### config.mk
export PLATFORM = asap7
export DESIGN_NAME = uart_tx_cfg
export DESIGN_NICKNAME = d
export VERILOG_FILES = /design/src/rtl/uart_tx_cfg.sv
export SDC_FILE = /design/constraint.sdc
export NUM_CORES = 1
export LEC_CHECK = 0
export BUFFER_PORTS_ARGS = -buffer_cell BUFx2_ASAP7_75t_R
export CORE_MARGIN = 2
export CORE_UTILIZATION = 25
export CORNER = BC
export CTS_BUF_LIST = BUFx2_ASAP7_75t_R BUFx4_ASAP7_75t_R BUFx8_ASAP7_75t_R
export DETAILED_ROUTE_END_ITERATION = 8
export PLACE_DENSITY = 0.5
export SLEW_MARGIN = 5
export SYNTH_ARGS = -nofsm -noshare
export SYNTH_HDL_FRONTEND = slang
export SYNTH_SLANG_ARGS = --single-unit
### constraint.sdc
# times in ps, capacitances in fF
create_clock -name clk -period 270 [get_ports clk]
set_input_delay 40.5 -clock clk [delete_from_list [all_inputs] [get_ports clk]]
set_output_delay 40.5 -clock clk [all_outputs]
set_load 0.5 [all_outputs]
### src/rtl/uart_tx_cfg.sv
// uart_tx_cfg
//   Parametrised asynchronous UART transmitter. Each frame is a start bit,
//   DATA_BITS data bits sent LSB first, an optional parity bit and STOP_BITS
//   stop bits. Every bit lasts DIV = (CLK_FREQ + BAUD/2) / BAUD clocks.
//
//   Optional feature macro: UART_TX_FIFO_EN
//     defined   : a FIFO_DEPTH-entry FIFO buffers words in front of the FSM,
//                 tx_ready = FIFO not full, fifo_level = occupancy
//     undefined : words are taken directly in IDLE, fifo_level tied to 0
//
// Ports
//   clk         system clock, rising edge
//   rst         asynchronous, active-high reset
//   tx_valid    producer has a word on tx_data
//   tx_data     word to send, LSB first
//   tx_ready    word is accepted this cycle when tx_valid is high
//   tx          registered serial line output, idle high
//   tx_busy     a frame is on the line
//   fifo_level  FIFO occupancy (0 without the FIFO)

module uart_tx_cfg #(
  parameter int unsigned CLK_FREQ   = 12000000,
  parameter int unsigned BAUD       = 115200,
  parameter int unsigned DATA_BITS  = 8,
  parameter int unsigned PARITY     = 0,
  parameter int unsigned STOP_BITS  = 1,
  parameter int unsigned FIFO_DEPTH = 16
) (
  input  logic                          clk,
  input  logic                          rst,
  input  logic                          tx_valid,
  input  logic [DATA_BITS-1:0]          tx_data,
  output logic                          tx_ready,
  output logic                          tx,
  output logic                          tx_busy,
  output logic [$clog2(FIFO_DEPTH):0]   fifo_level
);

  localparam int unsigned DIV      = (CLK_FREQ + BAUD / 2) / BAUD;
  localparam int unsigned STOP_LEN = STOP_BITS * DIV;
  localparam int unsigned CW       = (STOP_LEN > 1) ? $clog2(STOP_LEN) : 1;
  localparam int unsigned BW       = $clog2(DATA_BITS);
  // PARITY=3 (undefined) falls back to no parity.
  localparam bit          PAR_EN   = (PARITY == 1) || (PARITY == 2);
  localparam bit          PAR_ODD  = (PARITY == 1);

  localparam logic [CW-1:0] DIV_M1   = CW'(DIV - 1);
  localparam logic [CW-1:0] STOP_M1  = CW'(STOP_LEN - 1);
  localparam logic [BW-1:0] LAST_BIT = BW'(DATA_BITS - 1);

  // Elaboration-time parameter checks
  if (DATA_BITS < 5 || DATA_BITS > 9) begin : g_bad_data_bits
    $error("uart_tx_cfg: DATA_BITS must be in 5..9");
  end
  if (STOP_BITS < 1 || STOP_BITS > 2) begin : g_bad_stop_bits
    $error("uart_tx_cfg: STOP_BITS must be 1 or 2");
  end
  if (DIV < 2) begin : g_bad_div
    $error("uart_tx_cfg: CLK_FREQ/BAUD must give at least 2 clocks per bit");
  end

  typedef enum logic [2:0] {
    S_IDLE,
    S_START,
    S_DATA,
    S_PARITY,
    S_STOP
  } state_t;

  state_t                 state_q, state_d;
  logic [CW-1:0]          cnt_q, cnt_d;
  logic [BW-1:0]          bit_q, bit_d;
  logic [DATA_BITS-1:0]   shreg_q, shreg_d;
  logic                   par_q, par_d;
  logic                   tx_q, tx_d;
  logic                   rdy_en_q;

  // Word source for the FSM: direct from the port or from the FIFO head.
  logic                   load_req;
  logic [DATA_BITS-1:0]   load_word;

`ifdef UART_TX_FIFO_EN
  localparam int unsigned PW = $clog2(FIFO_DEPTH);
  localparam int unsigned LW = PW + 1;

  if (FIFO_DEPTH < 2 || (FIFO_DEPTH & (FIFO_DEPTH - 1)) != 0) begin : g_bad_depth
    $error("uart_tx_cfg: FIFO_DEPTH must be a power of 2 >= 2");
  end

  logic [DATA_BITS-1:0] mem [FIFO_DEPTH];
  logic [PW-1:0]        wr_ptr, rd_ptr;
  logic [LW-1:0]        level;
  logic                 push, pop, full, empty;

  // Full/empty come from the level counter; the pointers simply wrap.
  assign full      = (level == LW'(FIFO_DEPTH));
  assign empty     = (level == '0);
  assign tx_ready  = rdy_en_q && !full;
  assign push      = tx_valid && tx_ready;
  assign pop       = (state_q == S_IDLE) && !empty;
  assign load_req  = pop;
  assign load_word = mem[rd_ptr];
  assign fifo_level = level;

  always_ff @(posedge clk) begin
    if (push) begin
      mem[wr_ptr] <= tx_data;
    end
  end

  always_ff @(posedge clk or posedge rst) begin
    if (rst) begin
      wr_ptr <= '0;
      rd_ptr <= '0;
      level  <= '0;
    end else begin
      if (push) begin
        wr_ptr <= wr_ptr + 1'b1;
      end
      if (pop) begin
        rd_ptr <= rd_ptr + 1'b1;
      end
      case ({push, pop})
        2'b10:   level <= level + 1'b1;
        2'b01:   level <= level - 1'b1;
        default: level <= level;
      endcase
    end
  end
`else
  assign tx_ready   = rdy_en_q && (state_q == S_IDLE);
  assign load_req   = tx_valid && tx_ready;
  assign load_word  = tx_data;
  assign fifo_level = '0;
`endif

  assign tx      = tx_q;
  assign tx_busy = (state_q != S_IDLE);

  // Next-state and datapath. tx_d is the line value for the state being
  // entered, so the registered line changes on the same edge as the state.
  always_comb begin
    state_d = state_q;
    cnt_d   = cnt_q + 1'b1;
    bit_d   = bit_q;
    shreg_d = shreg_q;
    par_d   = par_q;
    tx_d    = tx_q;

    case (state_q)
      S_IDLE: begin
        cnt_d = '0;
        tx_d  = 1'b1;
        if (load_req) begin
          state_d = S_START;
          tx_d    = 1'b0;
          shreg_d = load_word;
          par_d   = PAR_ODD ? ~(^load_word) : ^load_word;
          bit_d   = '0;
        end
      end

      S_START: begin
        if (cnt_q == DIV_M1) begin
          state_d = S_DATA;
          cnt_d   = '0;
          tx_d    = shreg_q[0];
        end
      end

      S_DATA: begin
        if (cnt_q == DIV_M1) begin
          cnt_d = '0;
          if (bit_q == LAST_BIT) begin
            if (PAR_EN) begin
              state_d = S_PARITY;
              tx_d    = par_q;
            end else begin
              state_d = S_STOP;
              tx_d    = 1'b1;
            end
          end else begin
            // shreg_q[0] is on the line; its successor is shreg_q[1].
            bit_d   = bit_q + 1'b1;
            shreg_d = shreg_q >> 1;
            tx_d    = shreg_q[1];
          end
        end
      end

      S_PARITY: begin
        if (cnt_q == DIV_M1) begin
          state_d = S_STOP;
          cnt_d   = '0;
          tx_d    = 1'b1;
        end
      end

      S_STOP: begin
        if (cnt_q == STOP_M1) begin
          state_d = S_IDLE;
          cnt_d   = '0;
          tx_d    = 1'b1;
        end
      end

      default: begin
        state_d = S_IDLE;
        cnt_d   = '0;
        tx_d    = 1'b1;
      end
    endcase
  end

  always_ff @(posedge clk or posedge rst) begin
    if (rst) begin
      state_q  <= S_IDLE;
      cnt_q    <= '0;
      bit_q    <= '0;
      shreg_q  <= '0;
      par_q    <= 1'b0;
      tx_q     <= 1'b1;
      rdy_en_q <= 1'b0;
    end else begin
      state_q  <= state_d;
      cnt_q    <= cnt_d;
      bit_q    <= bit_d;
      shreg_q  <= shreg_d;
      par_q    <= par_d;
      tx_q     <= tx_d;
      // Holds tx_ready low until the first edge after reset release.
      rdy_en_q <= 1'b1;
    end
  end

endmodule

# Word-level counts from Yosys, hierarchy flattened

Cells that the tools add are included.
Widths: inputs -> output; s select.

Register bits: 23
Bits of input ports: 11
Output and inout port bits: 8

Add/subtract/negate cells: 2
Equal/unequal tests: 14
Multiplexer cells: 23
Reductions and logical operators: 10

Operators with widths:

| operator            | number |
|---|---|
| $mux 3              | 9 |
| $mux 8              | 3 |
| $pmux 8 s2          | 1 |
| $pmux 3 s5          | 1 |
| $mux 7              | 2 |
| $ne 2x2->1 const B  | 7 |
| $add 7x1->7 const B | 1 |
| $eq 7x7->1 const B  | 1 |
| $eq 3x2->1 const B  | 2 |
| $eq 3x3->1 const B  | 2 |
| $pmux 3 s2          | 1 |
| $reduce_and 6->1    | 1 |
| $mux 1              | 5 |
| $pmux 1 s4          | 1 |
| $reduce_and 4->1    | 1 |
| $reduce_or 4->1     | 1 |
| $add 3x1->3 const B | 1 |
| $eq 3x1->1 const B  | 1 |
| $logic_not 3->1     | 1 |
| $reduce_and 3->1    | 1 |
| $reduce_bool 3->1   | 1 |
| $logic_and 1x1->1   | 2 |
| $ne 2x1->1 const B  | 1 |
| $reduce_bool 2->1   | 1 |
| $reduce_or 2->1     | 1 |

# Longest topological paths before layout

Gate-level depths: netlist of run 1.

Depth after elaboration: 5
Mapped depth: 8
Mapped depth without buffers: 5

# Least setup slack after synthesis of run 1

Ideal clock, no wire load.

Path type: reg2reg
Start point: reg cnt_q[0]
End point: reg bit_q[2]
Setup time: 15.2 ps
Arrival: 210.9 ps
Required time: 254.8 ps
Slack: 43.9 ps
Cell stages (with the launch flop): 8
Buffers on the path: 2
Clock period less this slack: 226.1 ps
Cells stage by stage: DFFASRHQNx1 > OR3x2 > OR5x1 > BUFx6f > AO221x1 > BUFx6f > OR3x1 > AOI22x1

Word-level cells in the longest chain between the ends: 3

Ends and longest elaborated chain:

| element                    | line | source |
|---|---|---|
| start: declaration         | 71   | `logic [CW-1:0] cnt_q, cnt_d;` |
| start signal: assignment   | 226  | `cnt_q <= cnt_d;` |
| $eq 7x7->1                 | 172  | `if (cnt_q == DIV_M1) begin` |
| $ne 2x2->1 (no line)       | n/a  |  |
| $reduce_and 4->1 (no line) | n/a  |  |
| end signal: assignment     | 227  | `bit_q <= bit_d;` |
| end: declaration           | 72   | `logic [BW-1:0] bit_q, bit_d;` |

Every way passes these cells.
A chain may end at the register's enable or synchronous reset.

# Worst setup path after layout of run 1

Start point: reg cnt_q[0]
End point: reg shreg_q[1]

Word-level cells in the longest chain between the ends: 3

Ends and longest elaborated chain:

| element                    | line | source |
|---|---|---|
| $eq 7x7->1                 | 172  |  |
| $ne 2x2->1 (no line)       | n/a  |  |
| $reduce_and 4->1 (no line) | n/a  |  |
| end signal: assignment     | 228  | `shreg_q <= shreg_d;` |
| end: declaration           | 73   | `logic [DATA_BITS-1:0] shreg_q, shreg_d;` |

Every way passes these cells.

==> flow_metrics.py, run 1 <==
metrics = {
    "sta": {
        "final_hold_viol_count": 0,
        "post-route-min-period_ps": 231,
        "max_freq_ghz": 4.32,
        "tightest_slew_ps": 82.8,
        "rsz0062_at_grt": "false",
        "hold_slack_ps": 9.39,
        "final_max_slew_viol_count": 0,
        "layout_setup_ws_ps": 38.6,
        "setup_tns_ps": 0,
        "post-route-period-util": 0.857,
        "max_slew_margin": 0.741,
        "skew_ps": 4.54,
        "setup_viol": 0,
    },
    "clock_tree": {
        "cts_tree": "done",
        "clock_latency_ps": 37,
        "numCtsBuffers": 3,
        "cts_sinks": 23,
        "ctsResizeCount": 0,
        "cts.clk_slew.worst_paths_ps": 31,
        "cts_setup_buffers": 0,
        "root_buffer": "BUFx2",
        "cts_buffer_depth": 2,
        "cts_hold_buffers": 0,
        "htree_levels": 1,
    },
    "global_routing": {
        "grtUsageTotal": 0.0246,
        "m3_usage": 0.0466,
        "gr-total-overflow": 0,
        "grt_pass1_wl_um": 512,
        "grt_max_degree": 18,
        "first_global_vias": 1107,
        "grt-busiest-layer": "M2",
        "grt_util_m2": 0.0508,
        "gr-usage-m4": 0.0118,
    },
    "floorplanning": {
        "coreArea_um2": 71.4,
        "die_y_um": 12.6,
        "dieArea_um2": 160,
        "io_pins": 19,
        "num_rows": 31,
        "start_util": 0.261,
        "die_w_um": 12.6,
    },
    "synth": {
        "synthCells": 128,
        "synth_top_area_share": 0.468,
        "yosysTopAreaCell": "DFFASRHQNx1",
        "synth_compound_area_frac": 0.202,
        "ys_types": 26,
        "yosysSeqAreaShare": 0.468,
        "yosys_warnings": 1,
        "synth_area_um2": 18.6,
        "yosysMostFrequentCell": "DFFASRHQNx1",
        "synthAdderAreaFrac": 0,
        "ys_seq_elements": 23,
        "ys_top_cells_by_area": "DFFASRHQNx1, OA21x2, NAND2x1",
        "async_flop_share": 1.00,
        "synthTopCellsByCount": "DFFASRHQNx1, OA21x2, NAND2x1",
        "synthSimpleGateAreaFrac": 0.213,
        "synthFlopType": "DFFASRHQNx1",
        "synth_xor_xnor_area_share": 0.0344,
        "avgSynthCellArea_um2": 0.146,
        "synth_comb_area_leader": "simple AND/OR/NAND/NOR gates",
    },
    "worst_setup_path": {
        "rr_startpoint": "cnt_q[0]",
        "reg2reg_to": "shreg_q[1]",
        "r2r_slack_ps": 39,
        "crit_arrival_ps": 255,
        "critPathKind": "register to register",
        "path_max_fanout": 17,
        "endpoint_kind": "register",
        "cp-start-kind": "register",
        "required_ps": 294,
        "r2r.worst_path.cells": 6,
    },
    "power": {
        "p_per_area_nw_per_um2": 25500,
        "power_leakage_uw": 0.0103,
        "peakVddDrop_mv": 3.94,
    },
    "layout": {
        "final_nets": 177,
        "drive_above_1_share": 0.345,
        "stdcell_count": 227,
        "area_delta_synth_final_pct": 18.9,
        "final_area_um2": 22.2,
        "n_antenna_cell": 0,
    },
    "placed_design": {
        "port_buffers": 13,
        "dp_slack_ps": 47.3,
        "dp.cells": 223,
        "placed_area_um2": 21.9,
        "gp_congestion": 0.511,
        "dp_hpwl_um": 249,
    },
    "drt": {
        "first_pass_iters": 3,
        "drt_iter0_markers": 50,
        "drt_wl_total_um": 314,
        "drc_errors": 0,
        "dr_total_vias": 1170,
        "avgRoutedWirePerCell_um": 1.38,
        "drtAntennaViolNets": 0,
        "vias_per_cell": 5.15,
    },
    "hold_path": {
        "hold_start": "tx_valid",
        "hold_end": "bit_q[2]",
        "holdPathStages": 2,
        "worstHoldPathType": "input port to register",
    },
    "outcome": {
        "status": "complete, no violations",
    },
    "flow_run": {
        "drv_cap": 0,
    },
}
-- state kept, by name, indices dropped and copies added (netlist names) --
name,cells
shreg_q,8
cnt_q,7
rdy_en_q,1
state_q,3
bit_q,3
tx,1
-- cell families (layout without fill, tap and decap cells) --
group,after synthesis,count (layout)
XOR/XNOR,4,4
other,2,29
AND/OR/NAND/NOR,43,43
buffers and inverters,22,32
flip-flops,23,23
AO/OA/AOI/OAI,34,34
-- report_power, final --
group / switching [uW] / internal [uW]
Sequential: 46.6 / 175
Clock: 41.0 / 16.5
Combinational: 132 / 154
-- per-stage QoR --
stage                util  power, uW
global route        0.311        588
detailed placement  0.307        514
global placement    0.307        515
finish              0.311        565
floorplan               -        500
CTS                 0.311        569
-- worst max path at each step --
stage             start         end  depth (start not counted)
6_report       cnt_q[0]  shreg_q[1]                          6
3_3_place_gp   cnt_q[0]  shreg_q[2]                          6
2_1_floorplan  cnt_q[0]    bit_q[2]                          7
3_5_place_dp   cnt_q[0]  shreg_q[2]                          6
4_1_cts        cnt_q[0]  shreg_q[1]                          6
5_1_grt        cnt_q[0]  shreg_q[1]                          6
-- routing by layer --
metal | part of all wire | wire (um)
M6 | 0 | 0
M4 | 0.070 | 22
M5 | 0.051 | 16
M3 | 0.49 | 154
M2 | 0.38 | 120
M7 | 0 | 0
-- worst max-delay path: stages, from the launching register on --
cell,delay (ps)
DFFASRHQNx1,56
OR3x2,38
OR5x1,37
AO221x1,26
BUFx3,26
NAND2x1,13
OA21x2,17
-- layout make-up --
cell class                      instances  area (um2)
Inverter                               12       0.525
Clock buffer                            3       0.219
Tie cell                               29        1.27
Multi-Input combinational cell         81        8.37
Timing Repair Buffer                   16        1.21
Fill cell                             368        49.2
Sequential cell                        23        8.72
Tap cell                               62        1.81
Clock inverter                          1      0.0583
-- placed cells by master (no fill, tap or decap) --
master       count
TIEHIx1         24
DFFASRHQNx1     23
OA21x2          18
NAND2x1         17
BUFx2           16
INVx1           12
AND2x2          10
AND3x1           6
OAI21x1          6
TIELOx1          5
AO21x1           3
OR4x2            3
BUFx3            3
OR3x1            2
AND4x1           2
XNOR2x2          2
AOI21x1          2
XOR2x2           2
OR3x2            1
OR5x1            1
AO221x1          1
AOI22x1          1
AO32x1           1
OR3x4            1
AOI211x1         1
OAI22x1          1
INVx2            1
(Power assumes the default switching activity.)
==> inputs of run 2 (changes only) <==
- ABC_AREA: unset -> 1
- CORE_ASPECT_RATIO: unset -> 1.2
- PLACE_DENSITY: 0.5 -> 0.49
- SLEW_MARGIN: 5 -> unset
==> run 2 against run 1 <==
Cell count is 30% higher. Combinational power is 73% higher. Cell area is 31% higher. Worst hold slack better by 9.7 ps. Wire length is 36% higher. Sequential power hardly changed. Synthesized cell count is 41% higher. Critical path type unchanged. Largest cell class is now multi-input gates.
==> flow_metrics.py, run 2 <==
metrics = {
    "outcome": {
        "status": "complete, no violations",
    },
    "worst_setup_path": {
        "r2r.worst_path.cells": 5,
        "required_ps": 298,
        "cp_num_buf_inv": 0,
        "endpoint_kind": "register",
        "path_cells": "NAND3x1, NOR2x1, OAI21x1, OAI21x1, NAND2x2",
        "crit_arrival_ps": 266,
        "cp-start-kind": "register",
        "critPathKind": "register to register",
        "cp_common_cell": "OAI21x1",
        "max_stage_delay_ps": 71,
        "cp.depth": 5,
        "path_delay_family": "simple AND/OR/NAND/NOR gates",
        "path_max_fanout": 11,
        "cp_slowest_cell": "DFFASRHQNx1",
    },
    "power": {
        "switching_share": 0.530,
        "power.total_uw": 788,
        "peakVddDrop_mv": 5.09,
        "p_per_area_nw_per_um2": 27100,
        "pwr-share-clk": 0.090,
        "p_comb_frac": 0.629,
        "intPower_uw": 370,
        "p_switching_uw": 418,
        "seqPwrFrac": 0.281,
        "power_leakage_uw": 0.0132,
    },
    "placed_design": {
        "dp_slack_ps": 33.0,
        "port_buffers": 13,
        "dp_hpwl_um": 339,
        "gp_congestion": 0.523,
    },
    "layout": {
        "reg.largest.list": "shreg_q (8), cnt_q (7)",
        "area_delta_synth_final_pct": 14.6,
        "drive_above_1_share": 0.214,
        "final_nets": 227,
        "layout_commonest_cell": "OAI21x1",
        "layout_common_cells": "OAI21x1, INVx1, TIEHIx1",
        "max_flop_register": "shreg_q",
        "largest_reg_flops": 8,
        "n_antenna_cell": 0,
    },
    "synth": {
        "yosys_warnings": 1,
        "async_flop_share": 1.00,
        "synth_top_area_share": 0.343,
        "ys_top_cells_by_area": "DFFASRHQNx1, OAI21x1, NAND3x1",
        "ys_seq_elements": 23,
        "synthFlopType": "DFFASRHQNx1",
        "synthCells": 181,
        "synthTopCellsByCount": "OAI21x1, INVx1, DFFASRHQNx1",
        "synth_area_um2": 25.4,
        "yosysSeqAreaShare": 0.343,
        "avgSynthCellArea_um2": 0.140,
        "yosysMostFrequentCell": "OAI21x1",
        "yosysTopAreaCell": "DFFASRHQNx1",
        "ys_types": 26,
    },
    "sta": {
        "post-route-min-period_ps": 238,
        "layout_setup_ws_ps": 32.4,
        "final_max_slew_viol_count": 0,
        "tightest_slew_ps": 104,
        "skew_ps": 2.71,
        "setup_tns_ps": 0,
        "setup_viol": 0,
        "final_hold_viol_count": 0,
        "post-route-period-util": 0.880,
        "max_slew_margin": 0.675,
        "rsz0062_at_grt": "false",
        "hold_slack_ps": 19.1,
        "max_freq_ghz": 4.21,
    },
    "clock_tree": {
        "cts_sinks": 23,
        "htree_levels": 1,
        "cts_hold_buffers": 0,
        "ctsResizeCount": 0,
        "root_buffer": "BUFx4",
        "cts.clk_slew.worst_paths_ps": 19,
        "cts_buffer_depth": 2,
        "cts_setup_buffers": 0,
        "clock_latency_ps": 41,
        "numCtsBuffers": 3,
        "cts_tree": "done",
    },
    "floorplanning": {
        "start_util": 0.258,
        "coreArea_um2": 98.6,
        "die_y_um": 15.0,
        "dieArea_um2": 198,
        "io_pins": 19,
        "num_rows": 40,
        "die_w_um": 13.2,
    },
    "drt": {
        "first_pass_iters": 2,
        "drt_iter0_markers": 20,
        "drtAntennaViolNets": 0,
        "dr_total_vias": 1525,
        "avgRoutedWirePerCell_um": 1.45,
        "drc_errors": 0,
        "drt_wl_total_um": 428,
        "vias_per_cell": 5.17,
    },
    "global_routing": {
        "grt_max_degree": 16,
        "grt_pass1_wl_um": 711,
        "grtUsageTotal": 0.0268,
        "gr-total-overflow": 0,
        "first_global_vias": 1489,
    },
    "flow_run": {
        "drv_cap": 0,
    },
    "hold_path": {
        "worstHoldPathType": "input port to async pin",
    },
}
[run 2: cell types whose count changed after synthesis, sizes merged, moves of 2 or more]
cell | before | now
AND2 | 10 | 4
AND4 | 2 | 0
AO21 | 3 | 1
BUF | 10 | 14
INV | 12 | 26
NAND2 | 17 | 24
NAND3 | 0 | 18
NOR2 | 0 | 18
OA21 | 18 | 2
OAI21 | 6 | 35
OR3 | 4 | 1
OR4 | 3 | 0
[run 2: area by class of cell]
| class | count | area, um2 |
|---|---|---|
| fill | 492 | 69.5 |
| inverter | 26 | 1.25 |
| multi-input combinational | 116 | 13.8 |
| tie | 29 | 1.27 |
| tap | 80 | 2.33 |
| clock inverter | 1 | 0.0583 |
| clock buffer | 3 | 0.306 |
| sequential | 23 | 8.72 |
| timing repair buffer | 17 | 1.36 |
[run 2: worst paths after layout]
check	from	to	slack [ps]
worst min-delay path	rst	state_q[1]	19
worst max register to register	state_q[2]	shreg_q[1]	32
min in group clk	tx_data[7]	shreg_q[7]	25
worst min register to register	shreg_q[7]	shreg_q[7]	41
worst max-delay path	state_q[2]	shreg_q[1]	32
max in group asynchronous	rst	shreg_q[0]	197
[run 2: layer usage]
metal / wire (um) / part of all wire / track usage
M6: 0 / 0 / 0
M5: 8 / 0.019 / 0.00606
M2: 174 / 0.41 / 0.0566
M3: 218 / 0.51 / 0.0559
M7: 0 / 0 / 0
M4: 26 / 0.061 / 0.0108
[run 2: power by group through the flow]
stage | Combinational [uW] | Clock (uW) | Sequential (uW)
after floorplan | 498 | 0 | 204
after global placement | 503 | 0 | 225
after detailed placement | 502 | 0 | 225
after CTS | 502 | 73.0 | 222
after global routing | 522 | 76.0 | 225
final | 496 | 70.9 | 221
[run 2: cells by family (layout without fill, tap and decap cells)]
logic type | count (synthesis) | in the layout | synth area share
xor gates and xnor gates | 4 | 4 | 0.0253
DFF | 23 | 23 | 0.343
and+or+nand+nor | 71 | 71 | 0.332
AOI/OAI and AO/OA | 41 | 41 | 0.186
other | 2 | 29 | 0.00345
buffers and inverters | 40 | 47 | 0.110
[run 2: per-stage QoR]
stage	instance area (um2)	utilization	cells
2_1_floorplan	26.6	-	208
3_3_place_gp	28.7	0.291	291
3_5_place_dp	28.7	0.291	291
4_1_cts	29.1	0.295	295
5_1_grt	29.1	0.295	295
6_report	29.1	0.295	295
==> inputs of run 3 (changes only) <==
- ABC_AREA: 1 -> unset
- GPL_TIMING_DRIVEN: unset -> 0
- PLACE_DENSITY: 0.49 -> 0.5
==> run 3 against run 2 <==
Sequential cell count unchanged. Register-to-register slack got worse by 2 ps. Worst hold slack got worse by 9.3 ps. Maximum frequency fell by 1.0%. Utilization rose by 2.6 points. Count of clock-buffer cells in the layout increased by 1. First-iteration DRC count up 35%. Clock power decreased by 17%. Critical path type unchanged. Largest cell class is now flip-flops and latches. Largest power group unchanged.
==> flow_metrics.py, run 3 (synthesis gave the netlist of run 1 again) <==
metrics = {
    "outcome": {
        "status": "complete, no violations",
    },
    "clock_tree": {
        "clock_latency_ps": 36,
        "root_buffer": "BUFx2",
        "cts_tree": "done",
        "cts_sinks": 23,
        "numCtsBuffers": 3,
        "cts.clk_slew.worst_paths_ps": 28,
        "cts_hold_buffers": 0,
        "ctsResizeCount": 0,
        "cts_setup_buffers": 0,
        "htree_levels": 1,
        "cts_buffer_depth": 2,
    },
    "layout": {
        "final_nets": 184,
        "seqCellArea_um2": 8.72,
        "n_antenna_cell": 0,
        "multi_input_area_um2": 8.37,
        "reg.largest.list": "shreg_q (8), cnt_q (7)",
        "fillers": 368,
        "largest_reg_flops": 8,
        "layout_common_cells": "BUFx2, TIEHIx1, DFFASRHQNx1",
        "max_flop_register": "shreg_q",
        "area_delta_synth_final_pct": 23.6,
        "drive_above_1_share": 0.372,
    },
    "worst_setup_path": {
        "r2r.worst_path.cells": 7,
        "endpoint_kind": "register",
        "required_ps": 295,
        "path_max_fanout": 9,
        "critPathKind": "register to register",
        "cp-start-kind": "register",
        "cp_num_buf_inv": 2,
        "crit_arrival_ps": 265,
        "cp.depth": 7,
        "max_stage_delay_ps": 56,
        "path_cells": "OR3x2, OR5x1, BUFx6f, AO221x1, BUFx6f, OR3x1, AOI22x1",
        "cp_common_cell": "BUFx6f",
        "path_delay_family": "simple AND/OR/NAND/NOR gates",
        "cp_slowest_cell": "DFFASRHQNx1",
    },
    "sta": {
        "setup_viol": 0,
        "final_max_slew_viol_count": 0,
        "max_freq_ghz": 4.17,
        "post-route-min-period_ps": 240,
        "layout_setup_ws_ps": 30.0,
        "rsz0062_at_grt": "false",
        "post-route-period-util": 0.889,
        "setup_tns_ps": 0,
        "max_slew_margin": 0.529,
        "final_hold_viol_count": 0,
        "skew_ps": 2.86,
        "tightest_slew_ps": 151,
    },
    "hold_path": {
        "holdPathStages": 2,
        "worstHoldPathType": "input port to register",
    },
    "drt": {
        "avgRoutedWirePerCell_um": 1.40,
        "drt-m2-wl_um": 134,
        "drc_errors": 0,
        "drt_wl_total_um": 336,
        "wl_m3_um": 163,
        "wl_m4_um": 24,
        "drtAntennaViolNets": 0,
        "vias_per_cell": 4.95,
        "dr_total_vias": 1187,
        "drt_iter0_markers": 27,
        "first_pass_iters": 2,
    },
    "power": {
        "p_per_area_nw_per_um2": 25600,
        "peakVddDrop_mv": 4.60,
        "power_leakage_uw": 0.0111,
        "power.total_uw": 591,
    },
    "floorplanning": {
        "dieArea_um2": 160,
        "die_y_um": 13.5,
        "num_rows": 34,
        "start_util": 0.259,
        "io_pins": 19,
        "coreArea_um2": 71.9,
        "die_w_um": 11.9,
    },
    "placed_design": {
        "port_buffers": 13,
        "gp_congestion": 0.501,
        "dp_hpwl_um": 247,
        "dp_slack_ps": 34.4,
    },
    "global_routing": {
        "first_global_vias": 1116,
        "grtUsageTotal": 0.0267,
        "grt_max_degree": 24,
        "gr-total-overflow": 0,
        "grt_pass1_wl_um": 541,
    },
    "flow_run": {
        "drv_cap": 0,
    },
}
-- run 3: cell types whose count changed in the layout (fill, tap and decap cells not counted), moves of 3 or more --
| cell | before | now |
|---|---|---|
| INVx1 | 24 | 12 |
| AND2x2 | 4 | 10 |
| NAND2x2 | 11 | 0 |
| BUFx4 | 3 | 0 |
| NAND3x1 | 17 | 0 |
| BUFx3 | 3 | 0 |
| OA21x2 | 2 | 18 |
| BUFx2 | 13 | 24 |
| NOR2x1 | 17 | 0 |
| NAND2x1 | 13 | 17 |
| OAI21x1 | 35 | 6 |
| OR4x2 | 0 | 3 |
-- run 3: report_power, final --
part           internal [uW]  switching, uW  leakage, uW
combinational            171            146      0.00833
sequential               175           40.0      0.00261
clock                   19.9           38.6     0.000174
total                    366            225       0.0111
-- run 3: path summary, 6_finish.rpt --
| check | startpoint | end | slack [ps] |
|---|---|---|---|
| setup / recovery | cnt_q[0] | bit_q[2] | 30 |
| max in group asynchronous | rst | tx | 178 |
| hold / removal | tx_valid | bit_q[2] | 10 |
| setup reg to reg | cnt_q[0] | bit_q[2] | 30 |
| hold reg to reg | tx | tx | 40 |
| min in group asynchronous | rst | cnt_q[0] | 37 |
-- run 3: area by class of cell --
class | instances | area share
plain buffers | 10 | 0.0411
clock buffers | 4 | 0.0127
inverters | 12 | 0.0228
multi-input cells | 81 | 0.363
flip-flops and latches | 23 | 0.378
well taps | 68 | 0.0860
tie cells | 29 | 0.0550
repair buffers | 13 | 0.0411
-- run 3: per-stage QoR --
step | utilization | cells | hold slack (ps) | instance area, um2
CTS | 0.321 | 240 | 8.42 | 23.1
global route | 0.321 | 240 | 7.63 | 23.1
floorplan | - | 155 | 36.0 | 19.8
finish | 0.321 | 240 | 9.83 | 23.1
global placement | 0.317 | 236 | 39.9 | 22.8
detailed placement | 0.317 | 236 | 39.6 | 22.8
-- run 3: per-layer routing --
metal  global-route usage  vias to the layer above  share of wire
M7                      0                        -              0
M6                      0                        0              0
M5                0.00867                        0          0.042
M4                 0.0155                       16          0.071
M3                 0.0505                       36           0.49
M2                 0.0561                      653           0.40
M1                      -                      482              -
